--- config.mk ---
export PLATFORM = ihp-sg13g2
export DESIGN_NAME = inst_fetch
export DESIGN_NICKNAME = d
export VERILOG_FILES = /design/src/rtl/inst_fetch.sv
export SDC_FILE = /design/constraint.sdc
export NUM_CORES = 1
export LEC_CHECK = 0
export BUFFER_PORTS_ARGS = -buffer_cell sg13g2_buf_2
export CORE_MARGIN = 20
export CORE_UTILIZATION = 33
export DETAILED_ROUTE_END_ITERATION = 12
export PLACE_DENSITY = 0.6
export SLEW_MARGIN = 20
export SYNTH_ARGS = -nofsm -noshare
export SYNTH_HDL_FRONTEND = slang
export SYNTH_SLANG_ARGS = --single-unit
--- constraint.sdc ---
create_clock -name clk -period 2.3 [get_ports clk]
set_input_delay 0.46 -clock clk [delete_from_list [all_inputs] [get_ports clk]]
set_output_delay 0.46 -clock clk [all_outputs]
set_load 0.02 [all_outputs]
--- src/rtl/inst_fetch.sv ---
// Instruction fetch stage: issues one word-aligned request at a time to
// instruction memory, holds the returned word for decode until it is
// accepted, and redirects on branch_taken. Words returned for a request
// that was overtaken by a branch (or by reset) are never presented.
module inst_fetch #(
  parameter logic [31:0] RESET_PC = 32'h0000_0000
) (
  input  logic        clk,
  input  logic        rst,
  output logic        mem_req,
  output logic [31:0] mem_addr,
  input  logic        mem_ack,
  input  logic [31:0] mem_rdata,
  input  logic        branch_taken,
  input  logic [31:0] branch_target,
  output logic        inst_valid,
  input  logic        inst_ready,
  output logic [31:0] instruction,
  output logic [31:0] pc
);

  typedef enum logic [1:0] {
    FETCH = 2'd0,  // request outstanding, its data will be kept
    FLUSH = 2'd1,  // request outstanding, its data will be thrown away
    HOLD  = 2'd2   // word held for decode, no request outstanding
  } state_t;

  localparam logic [31:0] START_PC = RESET_PC & ~32'd3;
  localparam logic [31:0] NOP_INSN = 32'h0000_0013;

  state_t      state_q;
  // Address of the next instruction to be kept (the redirect target once
  // a branch has been seen).
  logic [31:0] fetch_pc_q;
  // Address of the request currently on the bus. Separate from fetch_pc_q
  // because a FLUSH must keep the old address stable until it is acked.
  logic [31:0] addr_q;
  logic        valid_q;
  logic [31:0] instr_q;
  logic [31:0] pc_q;

  logic [31:0] target_d;
  logic [31:0] seq_pc_d;
  logic [31:0] flush_pc_d;

  // Aligned redirect target, sequential successor, and latest-wins target.
  always_comb begin
    target_d   = branch_target & ~32'd3;
    seq_pc_d   = pc_q + 32'd4;
    flush_pc_d = branch_taken ? target_d : fetch_pc_q;
  end

  // Request is suppressed combinationally while reset is held so nothing
  // is issued during the reset cycle regardless of the previous state.
  assign mem_req     = ~rst & (state_q != HOLD);
  assign mem_addr    = addr_q;
  assign inst_valid  = valid_q;
  assign instruction = instr_q;
  assign pc          = pc_q;

  // Fetch control FSM with registered address and output words.
  always_ff @(posedge clk) begin
    if (rst) begin
      state_q    <= FETCH;
      fetch_pc_q <= START_PC;
      addr_q     <= START_PC;
      valid_q    <= 1'b0;
      instr_q    <= NOP_INSN;
      pc_q       <= 32'h0000_0000;
    end else begin
      case (state_q)
        FETCH: begin
          if (mem_ack) begin
            if (branch_taken) begin
              // Returned word is stale; reissue at the target next cycle.
              fetch_pc_q <= target_d;
              addr_q     <= target_d;
            end else begin
              instr_q <= mem_rdata;
              pc_q    <= addr_q;
              valid_q <= 1'b1;
              state_q <= HOLD;
            end
          end else if (branch_taken) begin
            // Request cannot be withdrawn; wait for it and drop its data.
            fetch_pc_q <= target_d;
            state_q    <= FLUSH;
          end
        end
        FLUSH: begin
          fetch_pc_q <= flush_pc_d;
          if (mem_ack) begin
            addr_q  <= flush_pc_d;
            state_q <= FETCH;
          end
        end
        HOLD: begin
          if (branch_taken) begin
            valid_q    <= 1'b0;
            fetch_pc_q <= target_d;
            addr_q     <= target_d;
            state_q    <= FETCH;
          end else if (inst_ready) begin
            valid_q    <= 1'b0;
            fetch_pc_q <= seq_pc_d;
            addr_q     <= seq_pc_d;
            state_q    <= FETCH;
          end
        end
        default: begin
          valid_q <= 1'b0;
          state_q <= FETCH;
        end
      endcase
    end
  end

endmodule

==> impl_summary.txt, run 1 <==
----------------------------------------------------
[Status]
  Outcome ... finished, violations left
  Violated checks ... fanout limit

[STA]
  Number of endpoints failing setup at the final stage ... 0
  Final hold viol count ... 0
  Worst Tran Pin Value ... 0.474 ns
  Setup repair after global routing missed its margin ... false
  Clk_skew ... 0.00770 ns
  Post-route fraction of the period consumed by the critical path ... between 70% and 80%
  Minimum hold slack ... roughly 0.26 ns
  Aggregate negative setup slack ... 0 ns
  Max Slew Vio Count ... 0
  Fmax achieved ... 571 MHz
  Number of max-fanout violations in the final report ... 1
  Max-slew headroom at the worst pin ... 81.1%
  Shortest period the worst path allows ... between 1.5 and 2 ns

[Place]
  HPWL after DPL ... 28,500 um
  Count of input and output buffers ... approximately 160
  Final estimated routing congestion in global placement ... a little over 0.5

[GRT]
  Global route total overflow ... 0
  Number of global-route vias before repair ... 7,547
  Maximum number of pins on one net before global-route repair ... 17
  Global Route Usage Sum ... 7.99%
  Wire length of the first global-routing pass ... between 50,000 and 60,000 um
  Number of antenna violations at the first check in global routing ... 0

[Worst setup path]
  Type of the setup path with the least slack ... reg2reg
  Category of the worst setup path launch point ... register
  Top fanout value on the critical path ... 8
  CP endpoint kind ... register
  Destination of the worst register-to-register timing path ... mem_addr[26]
  Internal reg-to-reg setup slack ... 0.55 ns
  Required arrival time at the worst endpoint ... around 2.5 ns
  Reg2reg start ... pc[2]
  Data arrival time of the critical path ... 1.98 ns
  Number of cell instances on the worst register-to-register path ... 6

[Drt]
  Number of vias per cell ... 5.72
  Via count ... 7,375
  Iter 0 DRT Violations ... slightly below 300
  Number of antenna-violating nets in the routed design ... 0
  Post-detailed-route wirelength per cell ... 27.6 um
  DRC violation count after routing ... 0
  Detailed-router iteration count before antenna repair ... 4
  Length of routed Metal4 wiring ... 653 um
  Routed length on Metal2 ... between 15,000 and 20,000 um
  Metal3 Wirelength ... between 15,000 and 20,000 um
  Routed wire length ... between 30,000 and 40,000 um

[Floorplan]
  Die boundary height ... 245 um
  Ports ... 167
  Placement Rows ... 53
  Well Taps ... 0
  Core Footprint ... ~0.041 mm2
  Starting density of the core ... 33.8%
  Die footprint ... 0.0598 mm2
  Die span in x ... about 240 um

[Pwr]
  Leak Pwr ... 1530 nW
  Cell Pwr Density ... 383 mW/mm2
  VDD IR max ... 7.82 mV

[Clock network]
  H-Tree Level Count ... 5
  Number of buffers inserted by post-CTS setup repair ... 0
  Number of clock buffers inserted by TritonCTS ... 49
  Skew-Pair Late Insertion Delay ... 0.37 ns
  Clock input transition at the sequential cells of the worst setup and hold paths ... 0.03 ns
  TritonCTS clock tree ... built
  Longest Clk Path Bufs ... 3
  Clock tree root buffer cell ... sg13g2_buf_8
  Number of hold buffers added after cts ... 0
  Resize count post-CTS ... 0
  TritonCTS Sinks ... 131

[Logic synthesis]
  Number of standard cells after synthesis ... 927
  Post-synthesis cell type count ... 37
  Post-Synthesis Cell Area ... 0.0138 mm2
  Avg Cell Area, Syn ... 14.9 um2
  Main synth FF type ... sg13g2_dfrbpq_1
  Flop and latch count out of synthesis ... 131
  Total number of yosys warnings ... 1
  Proportion of synthesized chip area in sequential cells ... 46.5%

[Hold path]
  Destination of the worst hold path ... instruction[12]
  Worst hold path cell count ... 3
  Hold path startpoint ... mem_rdata[12]
  Path class of the lowest-slack min-delay path ... in2reg

[Finish]
  Fraction of layout cells with a size suffix above 1 ... 18.4%
  Relative area change from synthesis to final layout ... 28.1%
  Most common cell after layout, fill and taps aside ... sg13g2_nand2_1
  Post-layout net count ... 1,358
  Fill cell instance count of the final layout ... 2,605
  Diode count ... 0
  Commonest cells after routing, fill and taps aside ... sg13g2_nand2_1, sg13g2_buf_2, sg13g2_dfrbpq_1, sg13g2_tiehi, sg13g2_a21oi_1

[Flow run]
  Number of max-capacitance violations reported ... 0

----------------------------------------------------
registers in the layout (all words and copies together) (netlist names):
name         flops
inst_valid       1
fetch_pc_q      32
state_q          2
mem_addr        32
instruction     32
pc              32
cells in the mapped netlist (13+ instances only):
cell / number / area [um2]
sg13g2_o21ai_1: 69 / 626
sg13g2_buf_1: 45 / 327
sg13g2_buf_2: 25 / 227
sg13g2_dfrbpq_1: 131 / 6420
sg13g2_buf_4: 13 / 189
sg13g2_nor2_1: 53 / 385
sg13g2_nand2_1: 178 / 1290
sg13g2_nand3_1: 44 / 399
sg13g2_nor4_1: 32 / 348
sg13g2_nand4_1: 14 / 152
sg13g2_a21oi_1: 119 / 1080
sg13g2_and2_1: 16 / 145
sg13g2_nor3_1: 32 / 290
sg13g2_nand2b_1: 20 / 181
sg13g2_inv_1: 22 / 120
sg13g2_a221oi_1: 19 / 276
where the power goes:
part           total (mW)  switching (mW)  internal [mW]
Combinational       0.544           0.343          0.201
Clock                2.95           0.884           2.06
Sequential           3.29          0.0578           3.23
cell families after synthesis:
family,after synthesis,synth area share [%]
other cells,1,0.0526
compound gates,217,15.2
simple gates,441,27.8
buf+inv,115,7.84
mux,12,1.58
xor+xnor,10,1.05
flops,131,46.5
worst max-delay path: stages, from the launching register on:
cell and delay [ns]:
sg13g2_dfrbpq_1 0.27, sg13g2_nand4_1 0.35, sg13g2_or3_1 0.32, sg13g2_buf_1 0.16, sg13g2_nor3_1 0.18, sg13g2_mux2_1 0.22
sg13g2_a221oi_1 0.13
metal layers:
| metal | vias to the layer above | track usage, % | part of all wire [%] |
|---|---|---|---|
| Metal3 | 128 | 13.4 | 46 |
| Metal1 | 3919 | - | - |
| Metal4 | 2 | 0.0663 | 1.8 |
| Metal2 | 3326 | 19.0 | 52 |
| Metal5 | - | 0 | 0.0056 |
area by class of cell:
class | instances | area [um2] | area share, %
clock buffer | 49 | 1500 | 8.50
sequential | 131 | 6420 | 36.3
inverter | 23 | 127 | 0.718
tie | 131 | 951 | 5.38
clock inverter | 3 | 16.3 | 0.0923
multi-input combinational | 680 | 6300 | 35.6
timing repair buffer | 273 | 2380 | 13.4
how the worst max path moves through the flow:
stage                 startpoint            to  cells after the start  slack [ns]
floorplan                    rst       mem_req                      5        0.72
global placement    branch_taken  mem_addr[17]                      6        0.55
detailed placement  branch_taken  mem_addr[28]                      7        0.52
CTS                        pc[2]  mem_addr[26]                      6        0.56
global route               pc[2]  mem_addr[26]                      6        0.42
finish                     pc[2]  mem_addr[26]                      6        0.55
through the flow:
step	worst slack [ns]	utilization, %	cell area [um2]	power [mW]	std cells
2_1_floorplan	0.723	-	14700	3.63	1057
3_3_place_gp	0.548	39.6	16200	3.85	1238
3_5_place_dp	0.520	39.6	16200	3.86	1238
4_1_cts	0.556	43.3	17700	6.81	1290
5_1_grt	0.425	43.3	17700	7.00	1290
6_report	0.547	43.3	17700	6.78	1290
No activity file was read; power rests on OpenSTA's default activity.
==> run 2, diff against run 1 <==
- PLACE_DENSITY: 0.6 -> 0.62
- clock period: 2.3 -> 1.5 ns (I/O delays scaled with it)
==> impl_summary.txt, run 2 (synthesis gave the netlist of run 1 again) <==
----------------------------------------------------
[Finish]
  Fill cell instance count of the final layout ... 2,571 (-1.3%)
  Post-Route Utilization ... 44.7% (+1.5 points)
  Number of non-filler instances in the completed layout ... 1,352 (+4.8%)
  Most common cell after layout, fill and taps aside ... sg13g2_buf_2
  Post-layout net count ... 1,420 (+4.6%)
  Diode count ... 0 (unchanged)
  Relative area change from synthesis to final layout ... 32.5%
  Fraction of layout cells with a size suffix above 1 ... 19.6% (+1.2 points)
  Commonest cells after routing, fill and taps aside ... sg13g2_buf_2, sg13g2_nand2_1, sg13g2_buf_1

[GRT]
  Wire length of the first global-routing pass ... 56,100 um (+3.9%)
  Global routing Metal4 resource utilization ... 0.0516% (-0.015 points)
  Routing usage on Metal3 ... 13.7% (+0.27 points)
  Maximum number of pins on one net before global-route repair ... 17 (unchanged)
  Global Route Usage Sum ... 8.32% (+0.34 points)
  Number of global-route vias before repair ... 7,914 (+4.9%)
  Metal2 demand-to-capacity share in global routing ... 20.2% (+1.2 points)
  Global route hottest layer ... Metal2
  Number of antenna violations at the first check in global routing ... 0 (unchanged)
  Global route total overflow ... 0 (unchanged)

[Pwr]
  Internal cell power ... 8.46 mW (+54%)
  VDD IR max ... 18.5 mV (+140%)
  Power share of the sequential group ... 48.3% (-0.2 points)
  Leak Pwr ... 1490 nW (-2.1%)
  Switching power of the nets ... 1.97 mW (+53%)
  Gate power share ... 8.5% (+0.5 points)
  Cell Pwr Density ... 570 mW/mm2 (+49%)
  Clock network fraction of design power ... 43.2% (-0.3 points)
  Switching part of the total power ... 18.9% (-0.059 points)
  Overall power of the completed layout ... 10.4 mW (+54%)

[Worst setup path]
  Data arrival time of the critical path ... 1.61 ns (-0.37 ns)
  Required arrival time at the worst endpoint ... 1.73 ns (-0.80 ns)
  Cells along the critical path ... nand4_1 > buf_4 > nor3_1 > buf_1 > nand3_1 > mux2_1 > a221oi_1
  Internal reg-to-reg setup slack ... 0.12 ns (-0.43 ns)
  Type of the setup path with the least slack ... reg2reg
  Top fanout value on the critical path ... 7 (-1)
  Max incr delay on CP ... 0.25 ns (-0.10 ns)
  Crit path buffers/inverters ... 2 (+1)
  Destination of the worst register-to-register timing path ... mem_addr[24]
  Slowest cell on the critical path ... sg13g2_dfrbpq_1
  Category of the worst setup path launch point ... register
  Number of cell instances on the worst register-to-register path ... 7 (+1)
  Largest delay contributor family on the critical path ... simple AND/OR/NAND/NOR gates
  CP endpoint kind ... register
  Reg2reg start ... pc[11]

[Drt]
  Number of antenna-violating nets in the routed design ... 0 (unchanged)
  Detailed-router iteration count before antenna repair ... 5 (+1)
  DRC violation count after routing ... 0 (unchanged)
  Routed wire length ... 37,300 um (+4.6%)
  Via count ... 7,704 (+4.5%)
  Iter 0 DRT Violations ... 429 (+46%)
  Post-detailed-route wirelength per cell ... 27.6 um (-0.18%)
  Number of vias per cell ... 5.70 (-0.33%)

[Place]
  Dpl cells ... 1,297 (+4.8%)
  Final estimated routing congestion in global placement ... 0.501 (-2.4%)
  Count of input and output buffers ... 164 (unchanged)
  HPWL after DPL ... 30,000 um (+5.3%)

[Floorplan]
  Starting density of the core ... 33.8% (unchanged)
  Placement Rows ... 53 (unchanged)
  Core Footprint ... 0.0409 mm2 (unchanged)
  Well Taps ... 0 (unchanged)
  Die boundary height ... 245 um (unchanged)
  Die span in x ... 245 um (unchanged)
  Die footprint ... 0.0598 mm2 (unchanged)
  Ports ... 167 (unchanged)

[Clock network]
  H-Tree Level Count ... 5 (unchanged)
  TritonCTS Sinks ... 131 (unchanged)
  Skew-Pair Late Insertion Delay ... 0.38 ns (about the same)
  Number of clock buffers inserted by TritonCTS ... 49 (unchanged)
  TritonCTS clock tree ... built
  Longest Clk Path Bufs ... 3 (unchanged)
  Clock input transition at the sequential cells of the worst setup and hold paths ... 0.03 ns (about the same)
  Clock tree root buffer cell ... sg13g2_buf_8
  Number of hold buffers added after cts ... 0 (unchanged)

[Status]
  Violated checks ... fanout limit
  Outcome ... finished, violations left

[STA]
  Shortest period the worst path allows ... 1.38 ns (-0.370 ns)
  Number of max-fanout violations in the final report ... 1 (unchanged)
  Final hold viol count ... 0 (unchanged)
  Setup repair after global routing missed its margin ... false
  Max-slew headroom at the worst pin ... 88.3% (+7.2 points)
  Clk_skew ... 0.0108 ns (+0.00310 ns)
  Minimum hold slack ... 0.0920 ns (-0.172 ns)
  Fmax achieved ... 724 MHz (+27%)
  Post-route fraction of the period consumed by the critical path ... 92.1% (+16 points)
  Max Slew Vio Count ... 0 (unchanged)
  Worst Tran Pin Value ... 0.294 ns (-0.179 ns)
  Aggregate negative setup slack ... 0 ns (unchanged)
  Number of endpoints failing setup at the final stage ... 0 (unchanged)

[Hold path]
  Path class of the lowest-slack min-delay path ... in2reg
  Hold path startpoint ... mem_rdata[14]
  Destination of the worst hold path ... instruction[14]
  Worst hold path cell count ... 3 (unchanged)

[Flow run]
  Number of max-capacitance violations reported ... 0 (unchanged)

----------------------------------------------------
[run 2: cell count changes in the layout (fill, tap and decap cells not counted), sizes merged]
cell | before | now
buf | 322 | 384
[run 2: metrics by stage]
step / instance area, um2 / setup slack [ns]
after CTS: 18200 / 0.0472
after floorplan: 14700 / 0.124
after global placement: 16700 / 0.0796
after detailed placement: 16700 / 0.0603
after global routing: 18300 / 0.00936
final: 18300 / 0.118
[run 2: how the worst max path moves through the flow]
stage	start	end	slack [ns]	cells past startpoint
after floorplan	pc[3]	mem_addr[26]	0.12	8
after global placement	branch_taken	fetch_pc_q[23]	0.08	8
after detailed placement	branch_taken	mem_addr[24]	0.06	8
after CTS	pc[14]	fetch_pc_q[18]	0.05	7
after global routing	pc[4]	mem_addr[26]	0.009	7
final	pc[11]	mem_addr[24]	0.12	7
[run 2: layout make-up]
type | count | area, um2 | share of cell area [%]
sequential | 131 | 6420 | 35.1
multi-input combinational | 680 | 6350 | 34.7
timing repair buffer | 335 | 2920 | 16.0
clock buffer | 49 | 1500 | 8.23
tie | 131 | 951 | 5.20
inverter | 23 | 129 | 0.705
clock inverter | 3 | 16.3 | 0.0893
[run 2: timing repair]
action | in CTS | in global routing
resized for setup | 0 | 10
setup buffers | 0 | 3
endpoints found under the setup margin | 0 | 30
hold endpoints to repair | 0 | 0
[run 2: worst register-to-register path, delay by kind of cell, from the launching register on]
family / cells / stage delay, ns
compound gates: 1 / 0.14
buf+inv: 2 / 0.25
flops: 1 / 0.25
mux: 1 / 0.17
simple gates: 3 / 0.44
[run 2: per-layer routing]
| metal | vias up | part of all wire (%) | routed length [um] |
|---|---|---|---|
| Metal5 | - | 0.097 | 36 |
| Metal4 | 2 | 3.1 | 1150 |
| Metal3 | 173 | 46 | 17100 |
| Metal2 | 3487 | 51 | 19100 |
| Metal1 | 4042 | - | - |
[run 2: power by group through the flow]
stage	Combinational, mW	Clock [mW]	Sequential (mW)
final	0.888	4.50	5.04
after global routing	0.990	4.73	5.05
after global placement	0.871	0	5.07
after floorplan	0.448	0	5.12
after detailed placement	0.884	0	5.07
after CTS	0.888	4.55	5.04
